==> config.mk <==
export PLATFORM = ihp-sg13g2
export DESIGN_NAME = instruction_prefetch_flat
export DESIGN_NICKNAME = d
export VERILOG_FILES = /design/src/rtl/instruction_prefetch_pkg.sv /design/src/rtl/instruction_prefetch_if.sv /design/src/rtl/instruction_prefetch_fetch_queue.sv /design/src/rtl/instruction_prefetch.sv /design/src/flat_wrapper.sv
export SDC_FILE = /design/constraint.sdc
export NUM_CORES = 1
export LEC_CHECK = 0
export ABC_AREA = 1
export BUFFER_PORTS_ARGS = -buffer_cell sg13g2_buf_2
export CAP_MARGIN = 10
export CORE_UTILIZATION = 59
export CTS_CLUSTER_SIZE = 8
export DETAILED_ROUTE_END_ITERATION = 8
export GPL_ROUTABILITY_DRIVEN = 0
export HOLD_SLACK_MARGIN = 0.06
export PLACE_DENSITY = 0.85
export SLEW_MARGIN = 10
export SYNTH_ARGS = -nofsm -noshare
export SYNTH_HDL_FRONTEND = slang
export SYNTH_HIERARCHICAL = 1
export SYNTH_SLANG_ARGS = --single-unit
==> constraint.sdc <==
create_clock -name clk -period 2 [get_ports clk]
set_input_delay 0.4 -clock clk [delete_from_list [all_inputs] [get_ports clk]]
set_output_delay 0.4 -clock clk [all_outputs]
set_load 0.05 [all_outputs]
==> src/rtl/instruction_prefetch_pkg.sv <==
// Shared LC-3b fetch types: machine word, fetch FSM encoding and the default
// prefetch queue depth.
package lc3b_types;

  typedef logic [15:0] lc3b_word;

  typedef enum logic [1:0] {
    IDLE = 2'd0,
    REQ  = 2'd1,
    DROP = 2'd2
  } fetch_state_t;

  localparam int FETCH_QUEUE_DEPTH = 4;

  // Byte-addressed 16-bit instructions
  localparam int FETCH_STEP = 2;

endpackage

==> src/rtl/instruction_prefetch_if.sv <==
// Fetch-side bundle: instruction memory request/response, redirect from
// execute and the decode-facing queue head.
interface instruction_prefetch_if #(
  parameter int WIDTH = 16
);
  logic             redirect;
  logic [WIDTH-1:0] redirect_pc;
  logic             imem_read;
  logic [WIDTH-1:0] imem_address;
  logic             imem_resp;
  logic [WIDTH-1:0] imem_rdata;
  logic             deq;
  logic             inst_valid;
  logic [WIDTH-1:0] inst;
  logic [WIDTH-1:0] inst_pc;
  logic             stall_fetch;

  modport master (
    input  redirect, redirect_pc, imem_resp, imem_rdata, deq,
    output imem_read, imem_address, inst_valid, inst, inst_pc, stall_fetch
  );

  modport slave (
    output redirect, redirect_pc, imem_resp, imem_rdata, deq,
    input  imem_read, imem_address, inst_valid, inst, inst_pc, stall_fetch
  );
endinterface

==> src/rtl/instruction_prefetch_fetch_queue.sv <==
// Synchronous FIFO holding {pc, instruction} pairs; flush clears it in one
// cycle and wins over push/pop.
module fetch_queue
  import lc3b_types::*;
#(
  parameter  int WIDTH = 16,
  parameter  int DEPTH = FETCH_QUEUE_DEPTH,
  localparam int DW    = 2 * WIDTH,
  localparam int PW    = $clog2(DEPTH)
) (
  input  logic          clk,
  input  logic          rst_n,
  input  logic          flush,
  input  logic          push,
  input  logic [DW-1:0] push_data,
  input  logic          pop,
  output logic [PW:0]   count,
  output logic [DW-1:0] head
);

  logic [DW-1:0] mem [DEPTH];
  logic [PW-1:0] rd_ptr, wr_ptr;
  logic          empty, full, do_push, do_pop;

  assign empty   = (count == '0);
  assign full    = (count == (PW+1)'(DEPTH));
  assign do_pop  = pop && !empty && !flush;
  assign do_push = push && !flush && (!full || do_pop);

  // Pointers wrap naturally since DEPTH is a power of two
  always_ff @(posedge clk or negedge rst_n) begin
    if (!rst_n) begin
      rd_ptr <= '0;
      wr_ptr <= '0;
      count  <= '0;
    end else if (flush) begin
      rd_ptr <= '0;
      wr_ptr <= '0;
      count  <= '0;
    end else begin
      if (do_push) wr_ptr <= wr_ptr + 1'b1;
      if (do_pop)  rd_ptr <= rd_ptr + 1'b1;
      count <= count + {{PW{1'b0}}, do_push} - {{PW{1'b0}}, do_pop};
    end
  end

  always_ff @(posedge clk) begin
    if (do_push) mem[wr_ptr] <= push_data;
  end

  assign head = mem[rd_ptr];

  a_no_overflow: assert property (@(posedge clk) disable iff (!rst_n)
    (push && !flush) |-> (!full || do_pop));

endmodule

==> src/rtl/instruction_prefetch.sv <==
// Instruction prefetcher: one outstanding imem read at a time feeding a small
// {pc, inst} queue; redirects flush the queue and discard in-flight data.
module instruction_prefetch
  import lc3b_types::*;
#(
  parameter int               WIDTH    = $bits(lc3b_word),
  parameter int               DEPTH    = FETCH_QUEUE_DEPTH,
  parameter logic [WIDTH-1:0] RESET_PC = 16'h0000
) (
  input logic                   clk,
  input logic                   rst_n,
  instruction_prefetch_if.master bus
);

  localparam int               CW      = $clog2(DEPTH) + 1;
  localparam logic [WIDTH-1:0] PC_STEP = WIDTH'(FETCH_STEP);

  typedef struct packed {
    logic [WIDTH-1:0] pc;
    logic [WIDTH-1:0] word;
  } entry_t;

  fetch_state_t     state, state_d;
  logic [WIDTH-1:0] fetch_pc, fetch_pc_d;
  logic [WIDTH-1:0] req_addr, req_addr_d;
  logic             armed;
  logic             push, pop, valid, has_room;
  logic [CW-1:0]    count;
  entry_t           push_entry, head_entry;

  assign valid    = (count != '0);
  assign has_room = (count < CW'(DEPTH));
  // Redirect wins over deq: the flushed head must not also be popped
  assign pop      = bus.deq && valid && !bus.redirect;

  // armed holds off the first request for one cycle after reset release
  always_ff @(posedge clk or negedge rst_n) begin
    if (!rst_n) begin
      state    <= IDLE;
      fetch_pc <= RESET_PC;
      req_addr <= RESET_PC;
      armed    <= 1'b0;
    end else begin
      state    <= state_d;
      fetch_pc <= fetch_pc_d;
      req_addr <= req_addr_d;
      armed    <= 1'b1;
    end
  end

  always_comb begin
    state_d    = state;
    fetch_pc_d = fetch_pc;
    req_addr_d = req_addr;
    push       = 1'b0;
    if (bus.redirect) fetch_pc_d = bus.redirect_pc;
    unique case (state)
      IDLE: begin
        if (!bus.redirect && armed && has_room) begin
          state_d    = REQ;
          req_addr_d = fetch_pc;
        end
      end
      REQ: begin
        // A redirect while waiting keeps the bus request alive but marks the
        // returning data as stale
        if (bus.redirect) begin
          state_d = bus.imem_resp ? IDLE : DROP;
        end else if (bus.imem_resp) begin
          push       = 1'b1;
          fetch_pc_d = fetch_pc + PC_STEP;
          state_d    = IDLE;
        end
      end
      DROP: begin
        if (bus.imem_resp) state_d = IDLE;
      end
      default: state_d = IDLE;
    endcase
  end

  assign push_entry = '{pc: fetch_pc, word: bus.imem_rdata};

  fetch_queue #(
    .WIDTH (WIDTH),
    .DEPTH (DEPTH)
  ) u_queue (
    .clk       (clk),
    .rst_n     (rst_n),
    .flush     (bus.redirect),
    .push      (push),
    .push_data (push_entry),
    .pop       (pop),
    .count     (count),
    .head      (head_entry)
  );

  assign bus.imem_read    = (state != IDLE);
  assign bus.imem_address = req_addr;
  assign bus.inst_valid   = valid;
  assign bus.inst         = valid ? head_entry.word : '0;
  assign bus.inst_pc      = valid ? head_entry.pc   : '0;
  assign bus.stall_fetch  = !valid;

  a_addr_hold: assert property (@(posedge clk) disable iff (!rst_n)
    (bus.imem_read && !bus.imem_resp) |=>
      (bus.imem_read && bus.imem_address == $past(bus.imem_address)));

endmodule
==> src/flat_wrapper.sv <==
// flat-port wrapper written by rule: the top's interface ports become plain ports
module instruction_prefetch_flat import lc3b_types::*;
#(
  parameter int               WIDTH    = $bits(lc3b_word),
  parameter int               DEPTH    = FETCH_QUEUE_DEPTH,
  parameter logic [WIDTH-1:0] RESET_PC = 16'h0000
)
  (clk, rst_n, bus_redirect, bus_redirect_pc, bus_imem_resp, bus_imem_rdata, bus_deq, bus_imem_read, bus_imem_address, bus_inst_valid, bus_inst, bus_inst_pc, bus_stall_fetch);
  instruction_prefetch_if #(.WIDTH(WIDTH)) bus_i ();
  input logic clk;
  input logic rst_n;
  input wire logic [$bits(bus_i.redirect)-1:0] bus_redirect;
  input wire logic [$bits(bus_i.redirect_pc)-1:0] bus_redirect_pc;
  input wire logic [$bits(bus_i.imem_resp)-1:0] bus_imem_resp;
  input wire logic [$bits(bus_i.imem_rdata)-1:0] bus_imem_rdata;
  input wire logic [$bits(bus_i.deq)-1:0] bus_deq;
  output wire logic [$bits(bus_i.imem_read)-1:0] bus_imem_read;
  output wire logic [$bits(bus_i.imem_address)-1:0] bus_imem_address;
  output wire logic [$bits(bus_i.inst_valid)-1:0] bus_inst_valid;
  output wire logic [$bits(bus_i.inst)-1:0] bus_inst;
  output wire logic [$bits(bus_i.inst_pc)-1:0] bus_inst_pc;
  output wire logic [$bits(bus_i.stall_fetch)-1:0] bus_stall_fetch;
  assign bus_i.redirect = bus_redirect;
  assign bus_i.redirect_pc = bus_redirect_pc;
  assign bus_i.imem_resp = bus_imem_resp;
  assign bus_i.imem_rdata = bus_imem_rdata;
  assign bus_i.deq = bus_deq;
  assign bus_imem_read = bus_i.imem_read;
  assign bus_imem_address = bus_i.imem_address;
  assign bus_inst_valid = bus_i.inst_valid;
  assign bus_inst = bus_i.inst;
  assign bus_inst_pc = bus_i.inst_pc;
  assign bus_stall_fetch = bus_i.stall_fetch;
  instruction_prefetch #(.WIDTH(WIDTH), .DEPTH(DEPTH), .RESET_PC(RESET_PC)) u_core (.clk(clk), .rst_n(rst_n), .bus(bus_i));
endmodule
==> run_results.csv <==
group,metric,value,unit
outcome,outcome,"complete, but fails checks",
outcome,violations,"fanout limit",
placement,numPortBuffers,87,
timing,slew_headroom,89.8,%
timing,fanout_violations,1,
power,powerDensity,531,nW/um2
global_routing,gr-total-overflow,0,
clock_network,numCtsBuffers,49,
timing,slew_viol_final,0,
die,pin_count,88,
setup_path,path_delay_family,"buffers and inverters",
layout,layout_commonest_cell,"dfrbpq_1",
layout,fin_area,18100,um2
timing,setup_viol,0,
timing,clock-skew-final,0.00771,ns
setup_path,crit_slowest_cell,"dfrbpq_1",
power,power,9.64,mW
detailed_routing,initialDrtViolationCount,451,
synthesis,ys_ff_latch,170,
setup_path,setup.worst_path.start_class,"flop",
layout,fill_cells,1076,
detailed_routing,dr.pass1.iters,5,
placement,hpwl,21200,um
clock_network,clk_latency,0.37,ns
die,std_cell_rows,41,
detailed_routing,routed-via-count,7094,
global_routing,grt_pass1_vias,7120,
timing,tightest_slew,0.255,ns
setup_path,critPathMaxFanout,8,
clock_network,clk_pin_slew,0.03,ns
timing,rsz0062_at_grt,"no",
synthesis,synth_cell_types,26,
die,core,24500,um2
timing,fmax,531,MHz
global_routing,grt_pass1_wl,45900,um
detailed_routing,drc,0,
setup_path,path_cells,"nor3_1 -> buf_4 -> buf_4 -> buf_1 -> nor2b_1 -> buf_2",
timing,timing.hold.ws,0.185,ns
global_routing,track_usage,10.4,%
timing,min_period,1.88,ns
setup_path,end_kind,"output pin",
layout,syn_to_final_growth,21.7,%
synthesis,netlist_instances,911,
setup_path,cp.required,1.60,ns
setup_path,arrival,1.48,ns
power,ir_drop,7.07,mV
die,start_util,60.7,%
synthesis,yosysWarnings,5,
die,fp.dieW,194,um
layout,drive_gt1_share,17.1,%
detailed_routing,wl,28800,um
clock_network,cts_tree,"done",
layout,final_cell_mix,"dfrbpq_1, nand2_1, a21oi_1, tiehi, buf_2",
setup_path,cpMostUsedCell,"buf_4",
layout,fin_nets,1249,
setup_path,path_class,"flop to output pin",
die,die_h,194,um
die,taps,0,
die,dieArea,37600,um2
timing,fin_setup_tns,0,ns
setup_path,cp_num_buf_inv,4,
global_routing,grt_max_degree,17,
clock_network,cts_root_buf,"buf_8",
detailed_routing,postRouteAntennaNets,0,
clock_network,cts.sinks,170,
timing,fin_crit_sh,94.1,%
detailed_routing,wire_per_inst,23.6,um
detailed_routing,viasPerCell,5.81,
synthesis,seq_area_frac_synth,55.9,%
job,cap_violations,0,
worst_hold_path,hold_class,"input pin to flop",
layout,diodes,0,
setup_path,cp_slowest_stage_delay,0.23,ns
placement,placed_area,16500,um2
synthesis,syn_area,14900,um2
clock_network,htree_levels,5,
synthesis,postSynthAreaPerCell,16.3,um2
power,p_leak,522,nW
timing,hold_viol_final,0,
global_routing,antenna_found_initial,0,
clock_network,clk_path_buf_depth,3,
[worst reg2reg max path, stage delays in order (launching register included)]
cell and delay (ns):
dfrbpq_1 0.23, nor3_1 0.17, inv_1 0.11, and3_1 0.11
nand2_2 0.05, nand3_1 0.13, nand2_2 0.11, inv_2 0.05
nand3_1 0.06, buf_1 0.19, buf_1 0.23, nand2_1 0.09
o21ai_1 0.05
[per-stage QoR]
step	instances	util, %	setup slack (ns)
floorplan	1038	-	0.369
global placement	1161	67.2	0.305
detailed placement	1161	67.2	0.232
CTS	1220	73.7	0.0140
global route	1220	73.9	0.00686
finish	1220	73.9	0.118
[cells in the mapped netlist]
library cell / number / area [um2]
a21oi_1: 136 / 1230
a22oi_1: 41 / 445
and3_1: 1 / 12.7
buf_1: 29 / 210
buf_2: 3 / 27.2
buf_4: 6 / 87.1
buf_8: 22 / 519
dfrbpq_1: 170 / 8330
inv_1: 69 / 376
inv_2: 3 / 21.8
inv_8: 1 / 18.1
mux2_1: 1 / 18.1
nand2_1: 147 / 1070
nand2_2: 30 / 327
nand2b_1: 5 / 45.4
nand3_1: 14 / 127
nand4_1: 4 / 43.5
nor2_1: 83 / 602
nor2_2: 2 / 21.8
nor2b_1: 34 / 308
nor3_1: 3 / 27.2
nor3_2: 5 / 81.6
o21ai_1: 96 / 871
tiehi: 2 / 14.5
xnor2_1: 3 / 43.5
xor2_1: 1 / 14.5
[power breakdown]
group          switching (mW)  internal, mW
registers               0.156          5.09
logic                   0.525         0.355
clock network            1.12          2.39
[path summary, 6_finish.rpt]
check                      depth (start not counted)  slack (ns)                       start                     endpoint
min reg2reg                                        2        0.28  u_core/bus.imem_address[0]   u_core/bus.imem_address[0]
min                                                2        0.19               bus_imem_resp              u_core/state[1]
max in group asynchronous                          3        1.21                       rst_n     u_core/u_queue/wr_ptr[1]
max reg2reg                                       12        0.30     u_core/u_queue/count[2]    u_core/u_queue/mem[2][31]
min in group asynchronous                          1        0.26                       rst_n  u_core/bus.imem_address[10]
max                                                6        0.12     u_core/u_queue/count[2]                  bus_inst[0]
[timing repair]
item | 4_1_cts | 5_1_grt
hold endpoints to repair | 0 | 0
hold buffers | 0 | 0
resized for setup | 10 | 12
setup buffers | 0 | 0
endpoints found under the setup margin | 26 | 30
[final cells by class]
class,instances,area [um2],share of cell area [%]
clock inverters,10,54.4,0.300
inverters,73,423,2.33
flip-flops and latches,170,8330,46.0
tie cells,129,936,5.16
repair buffers,183,1590,8.76
multi-input cells,606,5290,29.2
clock buffers,49,1500,8.30
[routing by layer]
layer / vias up / routed length, um / share of wire (%) / GRT usage [%]
Metal2: 3270 / 15900 / 55 / 27.7
Metal4: 4 / 1090 / 3.8 / 0
Metal5: - / 60 / 0.21 / 0
Metal3: 202 / 11800 / 41 / 15.4
Metal1: 3618 / - / - / -
[state kept, by name (all words and copies together) (netlist names)]
signal / cells
u_core/u_queue/mem: 128
u_core/bus.imem_address: 16
u_core/fetch_pc: 16
u_core/u_queue/count: 3
u_core/state: 2
u_core/u_queue/rd_ptr: 2
u_core/u_queue/wr_ptr: 2
u_core/armed: 1
[cells by family (layout without fill, tap and decap cells)]
kind of cell	Yosys count	count (layout)	share of synthesized area, %
compound gates	273	273	17.1
other cells	2	129	0.0975
simple gates	328	328	17.9
xor+xnor	4	4	0.390
mux	1	1	0.122
buf+inv	133	315	8.46
flops	170	170	55.9
Power figures use the tool's default switching activity.
